==> config.mk <==
export PLATFORM = asap7
export DESIGN_NAME = lc3_fetch_flat
export DESIGN_NICKNAME = d
export VERILOG_FILES = /design/src/rtl/lc3_pkg.sv /design/src/rtl/lc3_fetch_if.sv /design/src/rtl/lc3_pc_reg.sv /design/src/rtl/lc3_fetch.sv /design/src/flat_wrapper.sv
export SDC_FILE = /design/constraint.sdc
export NUM_CORES = 1
export LEC_CHECK = 0
export CELL_PAD_IN_SITES_DETAIL_PLACEMENT = 1
export CELL_PAD_IN_SITES_GLOBAL_PLACEMENT = 1
export CORE_MARGIN = 1
export CORE_UTILIZATION = 53
export CORNER = TC
export CTS_BUF_LIST = BUFx4_ASAP7_75t_R
export DETAILED_ROUTE_END_ITERATION = 7
export DONT_BUFFER_PORTS = 1
export PLACE_DENSITY = 0.94
export SETUP_SLACK_MARGIN = 10.0
export SYNTH_ARGS = -nofsm -noshare
export SYNTH_HDL_FRONTEND = slang
export SYNTH_HIERARCHICAL = 1
export SYNTH_MINIMUM_KEEP_SIZE = 0
export SYNTH_SLANG_ARGS = --single-unit
export TNS_END_PERCENT = 30
==> constraint.sdc <==
# times in ps, capacitances in fF
create_clock -name clk -period 715 [get_ports clk]
set_clock_uncertainty 5 [all_clocks]
set_input_delay 71.5 -clock clk [delete_from_list [all_inputs] [get_ports clk]]
set_output_delay 71.5 -clock clk [all_outputs]
set_load 1 [all_outputs]
==> src/rtl/lc3_pkg.sv <==
// Shared LC-3 fetch/decode definitions: fetch FSM state encoding, reset PC,
// instruction payload type and the opcode constants used by the decoder.
package lc3_pkg;

  localparam int unsigned XLEN = 16;
  localparam int unsigned ST_W = 2;
  localparam int unsigned OP_W = 4;

  localparam logic [ST_W-1:0] ST_IDLE  = 2'd0;
  localparam logic [ST_W-1:0] ST_REQ   = 2'd1;
  localparam logic [ST_W-1:0] ST_HOLD  = 2'd2;
  localparam logic [ST_W-1:0] ST_DRAIN = 2'd3;

  localparam logic [XLEN-1:0] RESET_PC_DEFAULT = 16'h3000;

  localparam logic [OP_W-1:0] OP_BR  = 4'b0000;
  localparam logic [OP_W-1:0] OP_ADD = 4'b0001;
  localparam logic [OP_W-1:0] OP_AND = 4'b0101;
  localparam logic [OP_W-1:0] OP_NOT = 4'b1001;

  // A fetched word together with the address it came from
  typedef struct packed {
    logic [XLEN-1:0] word;
    logic [XLEN-1:0] pc;
  } inst_t;

  function automatic logic [OP_W-1:0] opcode(input logic [XLEN-1:0] w);
    return w[XLEN-1 -: OP_W];
  endfunction

endpackage

==> src/rtl/lc3_fetch_if.sv <==
// Fetch unit bus bundle: instruction-memory read channel, decoder handoff
// channel and the PC redirect strobe.
interface lc3_fetch_if;
  import lc3_pkg::*;

  logic [XLEN-1:0] mem_addr;
  logic            mem_rd;
  logic            mem_rdy;
  logic [XLEN-1:0] mem_data;
  logic [XLEN-1:0] instruction;
  logic            inst_valid;
  logic            inst_accept;
  logic [XLEN-1:0] inst_pc;
  logic            pc_load;
  logic [XLEN-1:0] pc_in;

  modport master (
    output mem_addr, mem_rd, instruction, inst_valid, inst_pc,
    input  mem_rdy, mem_data, inst_accept, pc_load, pc_in
  );

  modport slave (
    input  mem_addr, mem_rd, instruction, inst_valid, inst_pc,
    output mem_rdy, mem_data, inst_accept, pc_load, pc_in
  );

endinterface

==> src/rtl/lc3_pc_reg.sv <==
// LC-3 program counter: redirect load has priority over the modulo-2^16 increment.
module lc3_pc_reg
  import lc3_pkg::*;
#(
  parameter logic [XLEN-1:0] RESET_PC = RESET_PC_DEFAULT
) (
  input  logic            clk,
  input  logic            reset,
  input  logic            load,
  input  logic            inc,
  input  logic [XLEN-1:0] load_val,
  output logic [XLEN-1:0] pc_q,
  output logic [XLEN-1:0] pc_next_c
);

  logic [XLEN-1:0] pc_d;

  always_comb begin
    pc_d = pc_q;
    if (load) begin
      pc_d = load_val;
    end else if (inc) begin
      pc_d = pc_q + XLEN'(1);
    end
  end

  assign pc_next_c = pc_d;

  always_ff @(posedge clk) begin
    if (reset) begin
      pc_q <= RESET_PC;
    end else begin
      pc_q <= pc_d;
    end
  end

endmodule

==> src/rtl/lc3_fetch.sv <==
// LC-3 instruction fetch FSM (IDLE/REQ/HOLD/DRAIN) with redirect handling.
// Define LC3_FETCH_PREFETCH_EN to add a one-entry prefetch buffer filled during HOLD.
module lc3_fetch
  import lc3_pkg::*;
#(
  parameter logic [XLEN-1:0] RESET_PC = RESET_PC_DEFAULT
) (
  input  logic        clk,
  input  logic        reset,
  lc3_fetch_if.master bus
);

  logic [ST_W-1:0] state_q, state_d;
  logic            mem_rd_q, mem_rd_d;
  logic [XLEN-1:0] mem_addr_q, mem_addr_d;
  inst_t           inst_q, inst_d;
  logic            inst_valid_q, inst_valid_d;
  logic            pc_ld_c, pc_inc_c;
  logic [XLEN-1:0] pc_q, pc_next_c;
`ifdef LC3_FETCH_PREFETCH_EN
  inst_t           buf_q, buf_d;
  logic            buf_vld_q, buf_vld_d;
  logic            fill_c;
`endif

  lc3_pc_reg #(.RESET_PC(RESET_PC)) u_pc_reg (
    .clk       (clk),
    .reset     (reset),
    .load      (pc_ld_c),
    .inc       (pc_inc_c),
    .load_val  (bus.pc_in),
    .pc_q      (pc_q),
    .pc_next_c (pc_next_c)
  );

  always_comb begin
    state_d      = state_q;
    inst_d       = inst_q;
    inst_valid_d = inst_valid_q;
    pc_ld_c      = 1'b0;
    pc_inc_c     = 1'b0;
`ifdef LC3_FETCH_PREFETCH_EN
    buf_d        = buf_q;
    buf_vld_d    = buf_vld_q;
    fill_c       = mem_rd_q && bus.mem_rdy;
`endif
    case (state_q)
      ST_IDLE: state_d = ST_REQ;
      ST_REQ: begin
        if (bus.pc_load) begin
          // Returned data (if any) belongs to the abandoned path
          pc_ld_c = 1'b1;
          state_d = bus.mem_rdy ? ST_REQ : ST_DRAIN;
        end else if (bus.mem_rdy) begin
          inst_d       = '{word: bus.mem_data, pc: pc_q};
          inst_valid_d = 1'b1;
          pc_inc_c     = 1'b1;
          state_d      = ST_HOLD;
        end
      end
      ST_HOLD: begin
`ifdef LC3_FETCH_PREFETCH_EN
        if (bus.pc_load) begin
          pc_ld_c      = 1'b1;
          inst_valid_d = 1'b0;
          buf_vld_d    = 1'b0;
          state_d      = (mem_rd_q && !bus.mem_rdy) ? ST_DRAIN : ST_REQ;
        end else if (bus.inst_accept) begin
          if (buf_vld_q) begin
            inst_d    = buf_q;
            buf_vld_d = 1'b0;
          end else if (fill_c) begin
            inst_d   = '{word: bus.mem_data, pc: pc_q};
            pc_inc_c = 1'b1;
          end else begin
            inst_valid_d = 1'b0;
            state_d      = ST_REQ;
          end
        end else if (fill_c) begin
          buf_d     = '{word: bus.mem_data, pc: pc_q};
          buf_vld_d = 1'b1;
          pc_inc_c  = 1'b1;
        end
`else
        if (bus.pc_load) begin
          pc_ld_c      = 1'b1;
          inst_valid_d = 1'b0;
          state_d      = ST_REQ;
        end else if (bus.inst_accept) begin
          inst_valid_d = 1'b0;
          state_d      = ST_REQ;
        end
`endif
      end
      ST_DRAIN: begin
        if (bus.pc_load) begin
          pc_ld_c = 1'b1;
        end
        if (bus.mem_rdy) begin
          state_d = ST_REQ;
        end
      end
      default: state_d = ST_IDLE;
    endcase

    mem_rd_d = (state_d == ST_REQ) || (state_d == ST_DRAIN);
`ifdef LC3_FETCH_PREFETCH_EN
    mem_rd_d = mem_rd_d || ((state_d == ST_HOLD) && !buf_vld_d);
`endif
    // The stale request keeps its address until memory answers it
    mem_addr_d = (state_d == ST_DRAIN) ? mem_addr_q : pc_next_c;
  end

  always_ff @(posedge clk) begin
    if (reset) begin
      state_q      <= ST_IDLE;
      mem_rd_q     <= 1'b0;
      mem_addr_q   <= RESET_PC;
      inst_q       <= '0;
      inst_valid_q <= 1'b0;
`ifdef LC3_FETCH_PREFETCH_EN
      buf_q        <= '0;
      buf_vld_q    <= 1'b0;
`endif
    end else begin
      state_q      <= state_d;
      mem_rd_q     <= mem_rd_d;
      mem_addr_q   <= mem_addr_d;
      inst_q       <= inst_d;
      inst_valid_q <= inst_valid_d;
`ifdef LC3_FETCH_PREFETCH_EN
      buf_q        <= buf_d;
      buf_vld_q    <= buf_vld_d;
`endif
    end
  end

  assign bus.mem_addr    = mem_addr_q;
  assign bus.mem_rd      = mem_rd_q;
  assign bus.instruction = inst_q.word;
  assign bus.inst_pc     = inst_q.pc;
  assign bus.inst_valid  = inst_valid_q;

endmodule

==> src/flat_wrapper.sv <==
// flat-port wrapper written by rule: the top's interface ports become plain ports
module lc3_fetch_flat import lc3_pkg::*;
#(
  parameter logic [XLEN-1:0] RESET_PC = RESET_PC_DEFAULT
)
  (clk, reset, bus_mem_addr, bus_mem_rd, bus_instruction, bus_inst_valid, bus_inst_pc, bus_mem_rdy, bus_mem_data, bus_inst_accept, bus_pc_load, bus_pc_in);
  lc3_fetch_if bus_i ();
  input  logic clk;
  input  logic reset;
  output wire logic [$bits(bus_i.mem_addr)-1:0] bus_mem_addr;
  output wire logic [$bits(bus_i.mem_rd)-1:0] bus_mem_rd;
  output wire logic [$bits(bus_i.instruction)-1:0] bus_instruction;
  output wire logic [$bits(bus_i.inst_valid)-1:0] bus_inst_valid;
  output wire logic [$bits(bus_i.inst_pc)-1:0] bus_inst_pc;
  input wire logic [$bits(bus_i.mem_rdy)-1:0] bus_mem_rdy;
  input wire logic [$bits(bus_i.mem_data)-1:0] bus_mem_data;
  input wire logic [$bits(bus_i.inst_accept)-1:0] bus_inst_accept;
  input wire logic [$bits(bus_i.pc_load)-1:0] bus_pc_load;
  input wire logic [$bits(bus_i.pc_in)-1:0] bus_pc_in;
  assign bus_mem_addr = bus_i.mem_addr;
  assign bus_mem_rd = bus_i.mem_rd;
  assign bus_instruction = bus_i.instruction;
  assign bus_inst_valid = bus_i.inst_valid;
  assign bus_inst_pc = bus_i.inst_pc;
  assign bus_i.mem_rdy = bus_mem_rdy;
  assign bus_i.mem_data = bus_mem_data;
  assign bus_i.inst_accept = bus_inst_accept;
  assign bus_i.pc_load = bus_pc_load;
  assign bus_i.pc_in = bus_pc_in;
  lc3_fetch #(.RESET_PC(RESET_PC)) u_core (.clk(clk), .reset(reset), .bus(bus_i));
endmodule
==> asap7_excerpts/config.mk <==
# From asap7/config.mk (excerpt)
# A value set with ?= is a default, which the design's own settings replace.
export DONT_USE_CELLS          = *x1p*_ASAP7* *xp*_ASAP7*
export DONT_USE_CELLS          += SDF* ICG*
export IO_PLACER_H             ?= M4
export IO_PLACER_V             ?= M5
export PLACE_DENSITY ?= 0.60
export MIN_ROUTING_LAYER       ?= M2
export MIN_CLK_ROUTING_LAYER   ?= M4
export MAX_ROUTING_LAYER       ?= M7
==> asap7_excerpts/tech.lef <==
# From asap7/lef/asap7_tech_1x_201209.lef (excerpt)
LAYER M1
  TYPE ROUTING ;
  DIRECTION VERTICAL ;
  PITCH 0.036 ;
  WIDTH 0.018 ;
END M1
LAYER M2
  TYPE ROUTING ;
  DIRECTION HORIZONTAL ;
  WIDTH 0.018 ;
  PITCH 0.045 0.036 ;
END M2
LAYER M3
  TYPE ROUTING ;
  DIRECTION VERTICAL ;
  PITCH 0.036 ;
  WIDTH 0.018 ;
END M3
LAYER M4
  TYPE ROUTING ;
  DIRECTION HORIZONTAL ;
  PITCH 0.048 ;
  WIDTH 0.024 ;
END M4
LAYER M5
  TYPE ROUTING ;
  DIRECTION VERTICAL ;
  PITCH 0.048 ;
  WIDTH 0.024 ;
END M5
LAYER M6
  TYPE ROUTING ;
  DIRECTION HORIZONTAL ;
  PITCH 0.064 ;
  WIDTH 0.032 ;
END M6
LAYER M7
  TYPE ROUTING ;
  DIRECTION VERTICAL ;
  PITCH 0.064 ;
  WIDTH 0.032 ;
  TYPE ROUTING ;
  DIRECTION VERTICAL ;
END M7
# From asap7/lef/asap7sc7p5t_28_R_1x_220121a.lef (excerpt)
SITE asap7sc7p5t
  CLASS CORE ;
  SIZE 0.054 BY 0.270 ;
END asap7sc7p5t
==> asap7_excerpts/setRC.tcl <==
# From asap7/setRC.tcl (excerpt)
# Resistance in kohm and capacitance in fF, per um of wire. Final timing uses extracted values instead.
set_layer_rc -layer M2 -resistance 4.62311E-02 -capacitance 1.84542E-01
set_layer_rc -layer M3 -resistance 3.63251E-02 -capacitance 1.53955E-01
set_layer_rc -layer M4 -resistance 2.03083E-02 -capacitance 1.89434E-01
set_layer_rc -layer M5 -resistance 1.93005E-02 -capacitance 1.71593E-01
set_layer_rc -layer M6 -resistance 1.18619E-02 -capacitance 1.76146E-01
set_layer_rc -layer M7 -resistance 1.25311E-02 -capacitance 1.47030E-01
set_wire_rc -signal -resistance 3.23151E-02 -capacitance 1.73323E-01
set_wire_rc -clock -resistance 5.13971E-02 -capacitance 1.44549E-01
==> asap7_excerpts/cells.lib <==
/* An excerpt, not the whole library; the values are those that the flow read. It holds, for a
   selection of cell families, the type with the most total area after synthesis (run 1). Some cells
   of the worst setup path after layout (run 1) are included. Delay tables are given for some arcs
   of that path. The other tables are samples, cut to their first index points. Units and nominal
   conditions, the same in each file, are given once. Everything else is left out. */
/* asap7/lib/NLDM/asap7sc7p5t_INVBUF_RVT_TT_nldm_220122.lib.gz */
library (asap7sc7p5t_INVBUF_RVT_TT_nldm_211120) {
  delay_model : table_lookup;
  capacitive_load_unit (1,ff);
  leakage_power_unit : "1pW";
  time_unit : "1ps";
  voltage_unit : "1V";
  input_threshold_pct_fall : 50;
  input_threshold_pct_rise : 50;
  nom_temperature : 25;
  nom_voltage : 0.7;
  output_threshold_pct_fall : 50;
  output_threshold_pct_rise : 50;
  slew_lower_threshold_pct_fall : 10;
  slew_lower_threshold_pct_rise : 10;
  slew_upper_threshold_pct_fall : 90;
  slew_upper_threshold_pct_rise : 90;
  operating_conditions (PVT_0P7V_25C) {
    process : 1;
    temperature : 25;
    voltage : 0.7;
  }
  lu_table_template (delay_template_7x7_x1) {
    variable_1 : input_net_transition;
    variable_2 : total_output_net_capacitance;
  }
  cell (BUFx3_ASAP7_75t_R) {
    area : 0.08748;
    pin (Y) {
      direction : output;
      function : "A";
      timing () {
        related_pin : "A";
        timing_sense : positive_unate;
        timing_type : combinational;
        cell_fall (delay_template_7x7_x1) {
          index_1 ("5, 10, 20, 40, 80, 160, 320");
          index_2 ("1.44, 2.88, 5.76, 11.52, 23.04, 46.08, 92.16");
          values ( \
            "16.6395, 18.8667, 22.6254, 29.2754, 41.9648, 67.0208, 116.975", \
            "18.3329, 20.5664, 24.3236, 30.9962, 43.6936, 68.7655, 118.733", \
            "22.0225, 24.2364, 27.9728, 34.4761, 47.1618, 72.2073, 122.171", \
            "28.2286, 30.5576, 34.4179, 41.1153, 53.6814, 78.6843, 128.637", \
            "36.802, 39.3076, 43.3931, 50.3196, 63.009, 88.0221, 137.98", \
            "48.5232, 51.374, 55.7983, 62.9923, 75.8811, 100.929, 150.946", \
            "64.3952, 67.6884, 72.6856, 80.5673, 93.6845, 118.575, 168.232" \
          );
        }
      }
    }
    pin (A) {
      direction : input;
      capacitance : 0.62959;
      rise_capacitance : 0.62959;
      fall_capacitance : 0.629566;
    }
  }
  cell (INVx1_ASAP7_75t_R) {
    area : 0.04374;
    leakage_power () {
      value : 51.1588;
    }
    pin (Y) {
      direction : output;
      function : "!A";
      timing () {
        related_pin : "A";
        timing_sense : negative_unate;
        timing_type : combinational;
        cell_fall (delay_template_7x7_x1) {
          index_1 ("5, 10, 20, 40, 80, 160, 320");
          index_2 ("0.72, 1.44, 2.88, 5.76, 11.52, 23.04, 46.08");
          values ( \
            "6.00518, 8.39622, 13.0781, 22.4237, 41.1426, 78.379, 153.031", \
            "7.71302, 10.1596, 14.8368, 24.1492, 42.761, 80.0613, 154.617", \
            "10.1061, 13.3743, 18.4017, 27.697, 46.399, 83.5346, 158.105", \
            "13.269, 17.8226, 24.5832, 35.049, 53.655, 90.7296, 165.181", \
            "17.3575, 23.7179, 33.1966, 47.1425, 68.0362, 105.158, 179.514", \
            "22.5185, 31.2389, 44.3655, 63.7283, 92.1292, 134.491, 208.906", \
            "28.6074, 40.4989, 58.5851, 85.3283, 124.678, 182.428, 267.697" \
          );
        }
      }
    }
    pin (A) {
      direction : input;
      capacitance : 0.619928;
      rise_capacitance : 0.619928;
      fall_capacitance : 0.619647;
    }
  }
}
/* asap7/lib/NLDM/asap7sc7p5t_OA_RVT_TT_nldm_211120.lib.gz */
library (asap7sc7p5t_OA_RVT_TT_nldm_211120) {
  power_lut_template (power_template_7x7_x1) {
    variable_1 : input_transition_time;
    variable_2 : total_output_net_capacitance;
  }
  cell (OA211x2_ASAP7_75t_R) {
    area : 0.11664;
    leakage_power () {
      value : 158.446;
    }
    pin (Y) {
      direction : output;
      function : "(A1 * B * C) + (A2 * B * C)";
      internal_power () {
        related_pin : "C";
        when : "(!A1 * A2 * B)";
        rise_power (power_template_7x7_x1) {
          index_1 ("5, 10");
          index_2 ("1.44, 2.88");
          values ( \
            "0.182451, 0.188444", \
            "0.18054, 0.186668" \
          );
        }
      }
    }
    pin (A1) {
      direction : input;
      capacitance : 0.488092;
      rise_capacitance : 0.483123;
      fall_capacitance : 0.488092;
    }
    pin (A2) {
      direction : input;
      capacitance : 0.516908;
      rise_capacitance : 0.516651;
      fall_capacitance : 0.516908;
    }
    pin (B) {
      direction : input;
      capacitance : 0.393812;
      rise_capacitance : 0.393812;
      fall_capacitance : 0.387549;
    }
    pin (C) {
      direction : input;
      capacitance : 0.404454;
      rise_capacitance : 0.404454;
      fall_capacitance : 0.395856;
    }
  }
}
/* asap7/lib/NLDM/asap7sc7p5t_SEQ_RVT_TT_nldm_220123.lib */
library (asap7sc7p5t_SEQ_RVT_TT_nldm_220123) {
  power_lut_template (passive_power_template_7x1) {
    variable_1 : input_transition_time;
  }
  cell (DFFHQNx1_ASAP7_75t_R) {
    area : 0.2916;
    leakage_power () {
      value : 229.737;
    }
    pin (QN) {
      direction : output;
      function : "IQN";
    }
    pin (CLK) {
      direction : input;
      capacitance : 0.474736;
      rise_capacitance : 0.474467;
      fall_capacitance : 0.474736;
      internal_power () {
        when : "(!D * !QN)";
        fall_power (passive_power_template_7x1) {
          index_1 ("5, 10");
          values ( \
            "0.573837, 0.570405" \
          );
        }
      }
    }
    pin (D) {
      direction : input;
      capacitance : 0.558822;
      rise_capacitance : 0.558822;
      fall_capacitance : 0.555706;
    }
    ff (IQN,IQNN) {
      clocked_on : "CLK";
      next_state : "!D";
    }
  }
}
/* asap7/lib/NLDM/asap7sc7p5t_SIMPLE_RVT_TT_nldm_211120.lib.gz */
library (asap7sc7p5t_SIMPLE_RVT_TT_nldm_211120) {
  cell (OR2x2_ASAP7_75t_R) {
    area : 0.08748;
    leakage_power () {
      value : 150.186;
    }
    pin (Y) {
      direction : output;
      function : "(A) + (B)";
    }
    pin (A) {
      direction : input;
      capacitance : 0.506717;
      rise_capacitance : 0.495458;
      fall_capacitance : 0.506717;
    }
    pin (B) {
      direction : input;
      capacitance : 0.520764;
      rise_capacitance : 0.520764;
      fall_capacitance : 0.519559;
    }
  }
}
======== Use of the excerpt's cells after synthesis (run 1) ========
cells by type
  cell type         count  area of all instances (sq um)
  DFFHQNx1          67     19.537
  OA211x2           53     6.182
  OR2x2             42     3.674
  INVx1             75     3.280
  BUFx3             2      0.175
  other types (26)  139    14.055
  total             378    46.904

======== Cell delays on the worst setup path of the routed design (run 1) ========
Loads are pin plus wire capacitance. Wire resistance can move a delay away from a plain table lookup.
start of the path
  path kind ............................... register to register
  clock arrival at the launching flip-flop .. 61.0 ps
arcs
  cell type  timing arc  transitions   wire delay to the input (ps)  input slew (ps)  fanout  load (fF)  cell delay (ps)
  DFFHQNx1   CLK -> QN   rise -> rise  0.0                           21.5             3       2.49       62.9
  INVx2      A -> Y      rise -> fall  0.2                           34.2             4       2.67       15.3
  OR4x1      B -> Y      fall -> fall  0.2                           17.3             1       0.73       37.0
  BUFx3      A -> Y      fall -> fall  0.1                           14.1             36      24.80      44.4
  INVx2      A -> Y      fall -> rise  2.9                           66.3             40      26.73      76.8
  INVx1      A -> Y      rise -> fall  2.5                           132.2            4       2.47       37.1
  OR4x1      B -> Y      fall -> fall  0.1                           44.6             9       8.05       72.1
  OR5x1      D -> Y      fall -> fall  0.5                           66.0             2       1.27       58.4
  AND3x2     B -> Y      fall -> fall  0.1                           21.6             1       0.75       21.5
  OA211x2    A1 -> Y     fall -> fall  0.1                           6.7              1       0.83       30.4
end of the path
  arrival time ............................ 523.5 ps
  data required time ...................... 764.4 ps
  path slack .............................. 240.9 ps

==> reports/qor.csv, run 1 <==
stage,metric,value,unit
worst_setup_path,critical_path.reg2reg.endpoint,u_core/bus.mem_addr[15],
worst_setup_path,cp.arrival,524,ps
worst_setup_path,crit_required,764,ps
sta,worst_pin_slew,267.5,ps
worst_setup_path,end_kind,register,
worst_setup_path,path_max_fanout,40,
sta,period_minus_slack,474.1,ps
placement,port_buffers,0,
sta,setup_viol,0,
worst_setup_path,critPathTopFamily,simple AND/OR/NAND/NOR gates,
synthesis,yosysSeqAreaShare,41.65,%
route,wl_m3,458,um
placement,hpwl,700.1,um
synthesis,synth_area,46.90,um^2
sta,fin_crit_sh,66.31,%
sta,setup-tns-final,0,ps
pwr,p_leak,42.68,nW
die,die_area,130.1,um^2
min_path,hold_start,reset,
route,vias,3240,
cts,path_clk_slew,22,ps
worst_setup_path,cp_num_buf_inv,4,
die,die_w,11.41,um
worst_setup_path,cp_cell_sequence,INVx2 -> OR4x1 -> BUFx3 -> INVx2 -> INVx1 -> OR4x1 -> OR5x1 -> AND3x2 -> OA211x2,
cts,cts_inserted_buffers,9,
grt,grt_pass1_wl,1545,um
worst_setup_path,critPathKind,reg -> reg,
route,routed_wl,972,um
die,floorplan.core_area,85.76,um^2
route,wl_per_cell,2.204,um
cts,clk-insertion-delay-late,62,ps
cells_and_area,mostFrequentLayoutCell,INVx1,
synthesis,netlist_instances,378,
worst_setup_path,ff2ff_path_depth,9,
die,row_count,34,
min_path,hp-class,in -> reg,
synthesis,ys_warn_count,34,
cts,cts_buffer_depth,2,
worst_setup_path,max_stage_delay,77,ps
pwr,p_per_area,4644,mW/mm^2
sta,hold_viol,0,
synthesis,syn_nets,415,
route,drt_iter0_markers,160,
pwr,total_power,0.0002241,W
cells_and_area,antenna_cells,0,
route,drtPass1Iterations,4,
route,antenna_left,0,
cts,cts_tree,built,
route,drt-m2-wl,355,um
die,start_util,54.69,%
synthesis,avgSynthCellArea,0.1241,um^2
cells_and_area,area_delta_synth_final,2.859,%
placement,place_congestion,0.5327,
route,drc,0,
sta,rsz0062_at_grt,false,
synthesis,ys_seq_elements,67,
run_status,outcome,"complete, no violations",
min_path,holdPathEnd,u_core/bus.mem_addr[12],
job,drv_cap,0,
worst_setup_path,cp_slowest_cell,INVx2,
cells_and_area,layout_common_cells,"INVx1 (75), DFFHQNx1 (67), OA211x2 (53), OR2x2 (42), NAND2x1 (20)",
route,m4_wirelength,98,um
sta,relSlewSlack,16.41,%
die,pin_count,87,
min_path,worstHoldPathCells,1,
sta,fmax,2109,MHz
grt,grt_usage,9.050,%
worst_setup_path,regToRegStartpoint,u_core/state_q[1],
cells_and_area,nNetsFinal,406,
grt,grt_start_max_net_pins,49,
grt,grt_pass1_vias,3147,
synthesis,ys_types,31,
sta,slew_viol_final,0,
die,die_h,11.41,um
cts,post_cts_resized,0,
pwr,vdd_ir_drop_max,0.001465,V
cts,h-tree-depth,3,
cells_and_area,layout-drive-gt1-share,38.07,%
cts,clockRootBuffer,BUFx4,
worst_setup_path,rrSetupSlack,241,ps
grt,grt_overflow_total,0,
route,vias_per_cell,7.347,
cts,cts_sinks,67,
worst_setup_path,cp-start-kind,register,
cells_and_area,final_core_util,56.26,%
==> cells in the mapped netlist <==
library cell	count	area, um^2
AND4x2	2	0.2333
OA211x2	53	6.182
DFFHQNx1	67	19.54
NOR3x1	1	0.1604
AND3x2	2	0.2041
AND3x1	7	0.6124
XNOR2x2	6	0.9623
OR3x1	11	0.9623
AND4x1	7	0.7144
OR2x2	42	3.674
AO21x1	10	0.8748
NAND2x1	20	1.750
BUFx6f	6	0.8748
OA21x2	9	0.9185
AOI22x1	1	0.1458
BUFx2	13	0.9477
OAI21x1	3	0.3499
OR2x4	1	0.1166
AOI211x1	1	0.1750
BUFx3	2	0.1750
NOR2x1	4	0.3499
AO221x1	2	0.2916
INVx2	3	0.1750
AOI21x1	4	0.4666
AND5x1	2	0.2333
OR5x1	4	0.4666
AO22x1	4	0.5249
AND2x2	7	0.6124
OR4x1	8	0.8165
BUFx4f	1	0.1166
INVx1	75	3.281
==> metrics by stage <==
stage	area, um^2	cells	hold WS [ps]	worst slack (ps)
3_5_place_dp	46.86	425	53.24	236.1
3_3_place_gp	46.86	425	52.80	247.8
6_report	48.25	441	6.679	240.9
5_1_grt	48.25	441	4.355	218.5
2_1_floorplan	46.90	378	50.75	338.9
4_1_cts	48.25	441	6.582	240.4
==> worst max-delay path by stage <==
stage	from	end	slack, ps	cells after the start
3_5_place_dp	bus_mem_rdy	u_core/bus.mem_addr[15]	236	9
3_3_place_gp	bus_mem_rdy	u_core/bus.mem_addr[15]	248	9
6_report	u_core/state_q[1]	u_core/bus.mem_addr[15]	241	9
4_1_cts	u_core/state_q[1]	u_core/bus.mem_addr[15]	240	9
2_1_floorplan	bus_mem_rdy	u_core/bus.mem_addr[15]	339	11
5_1_grt	u_core/state_q[1]	u_core/bus.mem_addr[11]	219	9
==> timing repair <==
| action | CTS | global route |
|---|---|---|
| hold buffers | 1 | 0 |
| endpoints found under the setup margin | 0 | 0 |
| endpoints found under the hold margin | 3 | 0 |
| setup buffers | 0 | 0 |
==> cell families (layout without fill, tap and decap cells) <==
| logic type | after synthesis | after routing | synth area share, % |
|---|---|---|---|
| XOR/XNOR | 6 | 6 | 2.052 |
| buffers and inverters | 100 | 95 | 11.87 |
| flip-flops | 67 | 67 | 41.65 |
| AO/OA/AOI/OAI | 87 | 87 | 21.17 |
| AND/OR/NAND/NOR | 118 | 118 | 23.25 |
==> where the power goes <==
group	switching, W	internal (W)
sequential	0.00000511	0.000120
clock	0.0000381	0.0000268
combinational	0.0000173	0.0000165
total	0.0000605	0.000164
==> sequential cells by signal (all words and copies together), names as in the netlist <==
| register | cells |
|---|---|
| u_core/u_pc_reg/pc_q | 16 |
| u_core/bus.instruction | 16 |
| u_core/bus.inst_valid | 1 |
| u_core/bus.mem_addr | 16 |
| u_core/bus.mem_rd | 1 |
| u_core/state_q | 1 |
| u_core/bus.inst_pc | 16 |
==> worst reg2reg max path: cells and delay by family (launching register included) <==
kind	cells	stage delay [ps]
AO/OA/AOI/OAI	1	30
buffers and inverters	4	179
flip-flops	1	63
AND/OR/NAND/NOR	4	190
==> per-layer routing <==
layer	GRT usage (%)	vias to the layer above	part of all wire, %
M1	-	1241	-
M2	18.56	1748	37
M3	17.59	193	47
M4	3.998	58	10
M5	4.291	0	6.1
M6	0	0	0
M7	0	-	0
==> layout make-up <==
class                           count  area (um^2)
Fill cell                         613        37.51
Multi-Input combinational cell    211        21.80
Sequential cell                    67        19.54
Inverter                           78        3.455
Tap cell                           68        1.983
Clock buffer                       10        1.021
Clock inverter                      5       0.2916
Timing Repair Buffer                2       0.1604
Note: power is estimated with default switching activity, not from simulation.
==> run 2: changes to the inputs <==
- CORE_UTILIZATION: 53 -> 50
- PLACE_DENSITY: 0.94 -> 0.89
- clock period: 715 -> 480 ps (I/O delays scaled with it)
==> run 2 against run 1 <==
  * Combinational power is 55% higher
  * Sequential power is 50% higher
  * Flip-flop and latch count stayed put
  * Hold slack worse by 1.4 ps
  * Global-route usage hardly changed
  * Clock power is 65% higher
  * Power is 54% higher
  * Critical path type unchanged
  * Largest cell class unchanged
==> reports/qor.csv, run 2 (synthesis results as in run 1) <==
stage,metric,value,unit,change
die,die_h,11.69,um,was 11.41 um
cells_and_area,final_core_util,54.56,%,was 56.26%
worst_setup_path,cp_slowest_cell,OR4x1,,was INVx2
cells_and_area,multiInputGateArea,21.80,um^2,unchanged
pwr,p_leak,44.14,nW,was 42.68 nW
worst_setup_path,path_max_fanout,22,,was 40
worst_setup_path,max_stage_delay,68,ps,was 77 ps
sta,setup-tns-final,0,ps,unchanged
worst_setup_path,critical_path.reg2reg.endpoint,u_core/bus.mem_addr[15],,unchanged
route,vias,3321,,was 3240
min_path,hp-class,in -> reg,,unchanged
sta,slew_viol_final,0,,unchanged
job,drv_cap,0,,unchanged
sta,fin_hold_ws,5.322,ps,was 6.679 ps
cells_and_area,nNetsFinal,420,,was 406
worst_setup_path,cp-start-kind,register,,unchanged
sta,worst_pin_slew,267.6,ps,was 267.5 ps
placement,place_congestion,0.5348,,was 0.5327
worst_setup_path,cp.arrival,434,ps,was 524 ps
die,pin_count,87,,unchanged
worst_setup_path,rrSetupSlack,97,ps,was 241 ps
route,drt_iter0_markers,62,,was 160
placement,hpwl,707.3,um,was 700.1 um
min_path,holdPathEnd,u_core/u_pc_reg/pc_q[15],,was u_core/bus.mem_addr[12]
grt,grt_pass1_wl,1577,um,was 1545 um
grt,grt_pass1_vias,3298,,was 3147
cells_and_area,layout-drive-gt1-share,40.46,%,was 38.07%
sta,fmax,2609,MHz,was 2109 MHz
cts,clockRootBuffer,BUFx4,,unchanged
die,start_util,51.64,%,was 54.69%
cells_and_area,antenna_cells,0,,unchanged
die,die_area,136.5,um^2,was 130.1 um^2
sta,hold_viol,0,,unchanged
route,routed_wl,996,um,was 972 um
worst_setup_path,critPathKind,reg -> reg,,unchanged
grt,grt_overflow_total,0,,unchanged
cells_and_area,layout_common_cells,"INVx1 (75), DFFHQNx1 (67), OA211x2 (53), OR2x2 (42), NAND2x1 (20)",,unchanged
cts,postCtsSetupBuffers,0,,unchanged
route,drtPass1Iterations,4,,unchanged
cts,clk-insertion-delay-late,62,ps,about the same
placement,port_buffers,0,,unchanged
worst_setup_path,cp_cell_sequence,INVx2 -> OR4x1 -> INVx2 -> INVx1 -> OR4x1 -> OR5x1 -> AND3x2 -> OA211x2,,was INVx2 -> OR4x1 -> BUFx3 -> INVx2 -> INVx1 -> OR4x1 -> OR5x1 -> AND3x2 -> OA211x2
min_path,worstHoldPathCells,2,,was 1
sta,setup_viol,0,,unchanged
worst_setup_path,crit_required,531,ps,was 764 ps
grt,grt_usage,9.062,%,was 9.050%
worst_setup_path,cp_num_buf_inv,3,,was 4
cts,h-tree-depth,3,,unchanged
sta,period_minus_slack,383.3,ps,was 474.1 ps
worst_setup_path,end_kind,register,,unchanged
cells_and_area,nFillCells,649,,was 613
route,wl_per_cell,2.175,um,was 2.204 um
die,die_w,11.69,um,was 11.41 um
pwr,total_power,0.0003460,W,was 0.0002241 W
die,floorplan.core_area,90.83,um^2,was 85.76 um^2
sta,fin_crit_sh,79.86,%,was 66.31%
cells_and_area,mostFrequentLayoutCell,INVx1,,unchanged
sta,rsz0062_at_grt,false,,unchanged
cts,cts_buffer_depth,2,,unchanged
sta,relSlewSlack,16.37,%,was 16.41%
worst_setup_path,ff2ff_path_depth,8,,was 9
cts,path_clk_slew,23,ps,was 22 ps
cells_and_area,seq_area,19.54,um^2,unchanged
pwr,p_per_area,6981,mW/mm^2,was 4644 mW/mm^2
cts,cts_tree,built,,unchanged
cells_and_area,area_delta_synth_final,5.657,%,was 2.859%
die,row_count,35,,was 34
cts,post_cts_resized,0,,unchanged
cts,cts_inserted_buffers,9,,unchanged
pwr,vdd_ir_drop_max,0.001971,V,was 0.001465 V
run_status,outcome,"complete, no violations",,unchanged
route,antenna_left,0,,unchanged
route,vias_per_cell,7.251,,was 7.347
worst_setup_path,regToRegStartpoint,u_core/state_q[1],,unchanged
min_path,hold_start,bus_pc_in[15],,was reset
grt,grt_start_max_net_pins,49,,unchanged
worst_setup_path,critPathTopFamily,simple AND/OR/NAND/NOR gates,,unchanged
route,drc,0,,unchanged
cts,cts_sinks,67,,unchanged
run 2: changes by cell type in the layout (fill, tap and decap cells not counted):
| cell | change |
|---|---|
| BUFx2 | +12 |
| BUFx3 | +2 |
| INVx6 | +1 |
| INVx2 | -4 |
| INVx3 | +2 |
| INVx4 | +2 |
run 2: how the worst max path moves through the flow:
stage / slack (ps) / endpoint / startpoint / depth (start not counted)
global route: 82 / u_core/bus.mem_addr[15] / u_core/state_q[1] / 8
detailed placement: 104 / u_core/bus.mem_addr[15] / u_core/state_q[1] / 8
floorplan: 114 / u_core/bus.mem_addr[15] / u_core/state_q[1] / 11
global placement: 113 / u_core/bus.mem_addr[15] / u_core/state_q[1] / 8
finish: 97 / u_core/bus.mem_addr[15] / u_core/state_q[1] / 8
CTS: 99 / u_core/bus.mem_addr[15] / u_core/state_q[1] / 8
run 2: per-layer routing:
| metal | wire length, um | share of wire (%) | track usage [%] |
|---|---|---|---|
| M2 | 364 | 37 | 18.66 |
| M3 | 468 | 47 | 17.73 |
| M6 | 0 | 0 | 0 |
| M5 | 65 | 6.5 | 4.102 |
| M7 | 0 | 0 | 0 |
| M4 | 97 | 9.7 | 3.991 |
run 2: final cells by class:
cell class | instances | share of cell area, %
Clock buffer | 10 | 2.059
Clock inverter | 6 | 1.000
Inverter | 78 | 6.973
Multi-Input combinational cell | 211 | 43.98
Sequential cell | 67 | 39.42
Tap cell | 70 | 4.119
Timing Repair Buffer | 16 | 2.442
run 2: through the flow:
| step | area [um^2] | cells | setup slack (ps) |
|---|---|---|---|
| 2_1_floorplan | 46.90 | 378 | 113.6 |
| 3_3_place_gp | 47.09 | 429 | 113.1 |
| 3_5_place_dp | 47.09 | 429 | 103.5 |
| 4_1_cts | 49.34 | 455 | 98.78 |
| 5_1_grt | 49.56 | 458 | 81.73 |
| 6_report | 49.56 | 458 | 96.69 |
run 2: repair_timing:
item,4_1_cts,5_1_grt
endpoints found under the setup margin,0,0
endpoints found under the hold margin,14,3
hold buffers,10,3
run 2: where the power goes:
| part | switching, W | internal [W] | leakage (nW) |
|---|---|---|---|
| logic | 0.0000263 | 0.0000261 | 27.5 |
| registers | 0.00000765 | 0.000179 | 14.9 |
| clock network | 0.0000640 | 0.0000430 | 1.76 |
| total | 0.0000980 | 0.000248 | 44.1 |
==> run 3: changes to the inputs <==
- clock period: 480 -> 370 ps (I/O delays scaled with it)
==> run 3 against run 2 <==
  * First-iteration DRC count grew 48%
  * Non-clock buffer count grew 9
  * Largest power group unchanged
  * Global-route usage grew 0.31 points
  * Critical endpoint unchanged
==> reports/qor.csv, run 3 (synthesis results as in run 1) <==
stage,metric,value,unit,change
grt,grt_pass1_wl,1625,um,was 1577 um
cells_and_area,nNetsFinal,429,,was 420
pwr,vdd_ir_drop_max,0.002147,V,was 0.001971 V
grt,grt_usage,9.375,%,was 9.062%
pwr,pwr-share-clk,29.9,%,was 30.9%
route,drt_iter0_markers,92,,was 62
worst_setup_path,cp_cell_sequence,INVx2 -> OR4x1 -> INVx2 -> INVx1 -> OR4x1 -> OR5x1 -> AND3x2 -> OA211x2,,unchanged
worst_setup_path,cp.depth,8,,unchanged
cts,h-tree-depth,3,,unchanged
grt,grt_pass1_vias,3292,,was 3298
worst_setup_path,critPathKind,reg -> reg,,unchanged
die,die_area,136.5,um^2,unchanged
route,wl_per_cell,2.178,um,was 2.175 um
cells_and_area,antenna_cells,0,,unchanged
pwr,switchingPower,0.0001178,W,was 0.00009800 W
cells_and_area,layout-drive-gt1-share,41.67,%,was 40.46%
sta,setup_viol,0,,unchanged
die,die_h,11.69,um,unchanged
sta,fin_hold_ws,5.166,ps,was 5.322 ps
worst_setup_path,cp_num_buf_inv,3,,unchanged
cts,path_clk_slew,20,ps,was 23 ps
cells_and_area,area_delta_synth_final,7.025,%,was 5.657%
sta,relSlewSlack,52.11,%,was 16.37%
worst_setup_path,cp-start-kind,register,,unchanged
pwr,internal_power,0.0003277,W,was 0.0002479 W
die,start_util,51.64,%,unchanged
sta,period_minus_slack,338.3,ps,was 383.3 ps
sta,slew_viol_final,0,,unchanged
cts,cts_inserted_buffers,9,,unchanged
job,drv_cap,0,,unchanged
die,die_w,11.69,um,unchanged
worst_setup_path,crit_required,420,ps,was 531 ps
worst_setup_path,cp_slowest_cell,OR4x1,,unchanged
route,m4_wirelength,95,um,was 97 um
min_path,hp-class,in -> reg,,unchanged
cts,clockRootBuffer,BUFx4,,unchanged
cells_and_area,fin_cells,466,,was 458
grt,grt_overflow_total,0,,unchanged
cells_and_area,final_cell_area,50.20,um^2,was 49.56 um^2
cts,postCtsSetupBuffers,0,,unchanged
sta,setup-tns-final,0,ps,unchanged
sta,hold_viol,0,,unchanged
sta,fin_crit_sh,91.44,%,was 79.86%
die,row_count,35,,unchanged
worst_setup_path,critPathTopFamily,simple AND/OR/NAND/NOR gates,,unchanged
worst_setup_path,end_kind,register,,unchanged
route,drt-m2-wl,370,um,was 364 um
placement,place_congestion,0.5318,,was 0.5348
cells_and_area,mostFrequentLayoutCell,INVx1,,unchanged
placement,dp.cells,431,,was 429
route,vias,3301,,was 3321
worst_setup_path,ff2ff_path_depth,8,,unchanged
worst_setup_path,cp.arrival,389,ps,was 434 ps
route,highest_layer,M5,,
min_path,worstHoldPathCells,4,,was 2
sta,worst_pin_slew,153.2,ps,was 267.6 ps
die,pin_count,87,,unchanged
sta,fmax,2956,MHz,was 2609 MHz
cts,post_cts_resized,0,,unchanged
placement,port_buffers,0,,unchanged
pwr,p_leak,44.95,nW,was 44.14 nW
grt,grt_start_max_net_pins,40,,was 49
route,wl_m3,495,um,was 468 um
worst_setup_path,path_max_fanout,9,,was 22
cts,cts_buffer_depth,2,,unchanged
pwr,total_power,0.0004456,W,was 0.0003460 W
pwr,p_comb_share,15.7,%,was 15.2%
run_status,outcome,"complete, no violations",,unchanged
cts,clk-insertion-delay-late,62,ps,about the same
cts,cts_sinks,67,,unchanged
die,floorplan.core_area,90.83,um^2,unchanged
sta,rsz0062_at_grt,false,,unchanged
cts,cts_tree,built,,unchanged
route,drc,0,,unchanged
route,drtPass1Iterations,3,,was 4
pwr,power_frac_seq,54.4,%,was 53.9%
route,antenna_left,0,,unchanged
placement,hpwl,723.7,um,was 707.3 um
pwr,p_per_area,8876,mW/mm^2,was 6981 mW/mm^2
placement,dpl_cell_area,47.33,um^2,was 47.09 um^2
pwr,switching_share,26.43,%,was 28.33%
route,routed_wl,1015,um,was 996 um
route,vias_per_cell,7.084,,was 7.251
worst_setup_path,max_stage_delay,66,ps,was 68 ps
cells_and_area,layout_common_cells,"INVx1 (75), DFFHQNx1 (67), OA211x2 (53), OR2x2 (42)",,"was INVx1 (75), DFFHQNx1 (67), OA211x2 (53), OR2x2 (42), NAND2x1 (20)"
cts,hold_buffers,19,,was 10
-- run 3: cell types whose count changed in the layout (fill, tap and decap cells not counted) --
| cell | change |
|---|---|
| BUFx2 | +7 |
| INVx3 | -1 |
| BUFx4 | +2 |
| BUFx6f | +1 |
| INVx4 | -2 |
| BUFx3 | +1 |
| INVx6 | -1 |
| INVx2 | +1 |
-- run 3: power by group through the flow --
| stage | registers (W) | logic, W | clock network (W) |
|---|---|---|---|
| final | 0.000242 | 0.0000701 | 0.000133 |
| after global routing | 0.000243 | 0.0000741 | 0.000142 |
| after CTS | 0.000242 | 0.0000703 | 0.000134 |
| after detailed placement | 0.000251 | 0.0000659 | 0 |
| after global placement | 0.000251 | 0.0000648 | 0 |
| after floorplan | 0.000249 | 0.0000620 | 0 |
-- run 3: routing by layer --
layer,global-route usage [%],vias up
M3,19.08,198
M7,0,-
M2,18.93,1757
M4,4.050,59
M1,-,1287
M5,3.765,0
M6,0,0
-- run 3: worst reg2reg max path, stage by stage (launching register included) --
cell and delay, ps:
DFFHQNx1 63, INVx2 15, OR4x1 44, INVx2 13, INVx1 16, OR4x1 66, OR5x1 59, AND3x2 21
OA211x2 30
-- run 3: path summary, 6_finish.rpt --
path,from,to,slack [ps]
setup / recovery,u_core/state_q[1],u_core/bus.mem_addr[15],32
hold / removal,bus_pc_in[9],u_core/u_pc_reg/pc_q[9],5
setup reg to reg,u_core/state_q[1],u_core/bus.mem_addr[15],32
hold reg to reg,u_core/bus.mem_addr[13],u_core/bus.mem_addr[13],67
-- run 3: cell type report --
class                           count  area [um^2]
Tap cell                           70        2.041
Clock buffer                       12        1.225
Timing Repair Buffer               25        1.954
Fill cell                         670        40.63
Clock inverter                      3       0.1895
Sequential cell                    67        19.54
Inverter                           78        3.455
Multi-Input combinational cell    211        21.80
-- run 3: through the flow --
stage,utilization (%),setup WS [ps]
after floorplan,-,13.14
after CTS,55.18,34.18
after detailed placement,52.10,38.89
final,55.26,31.67
after global routing,55.26,24.41
after global placement,52.10,45.52
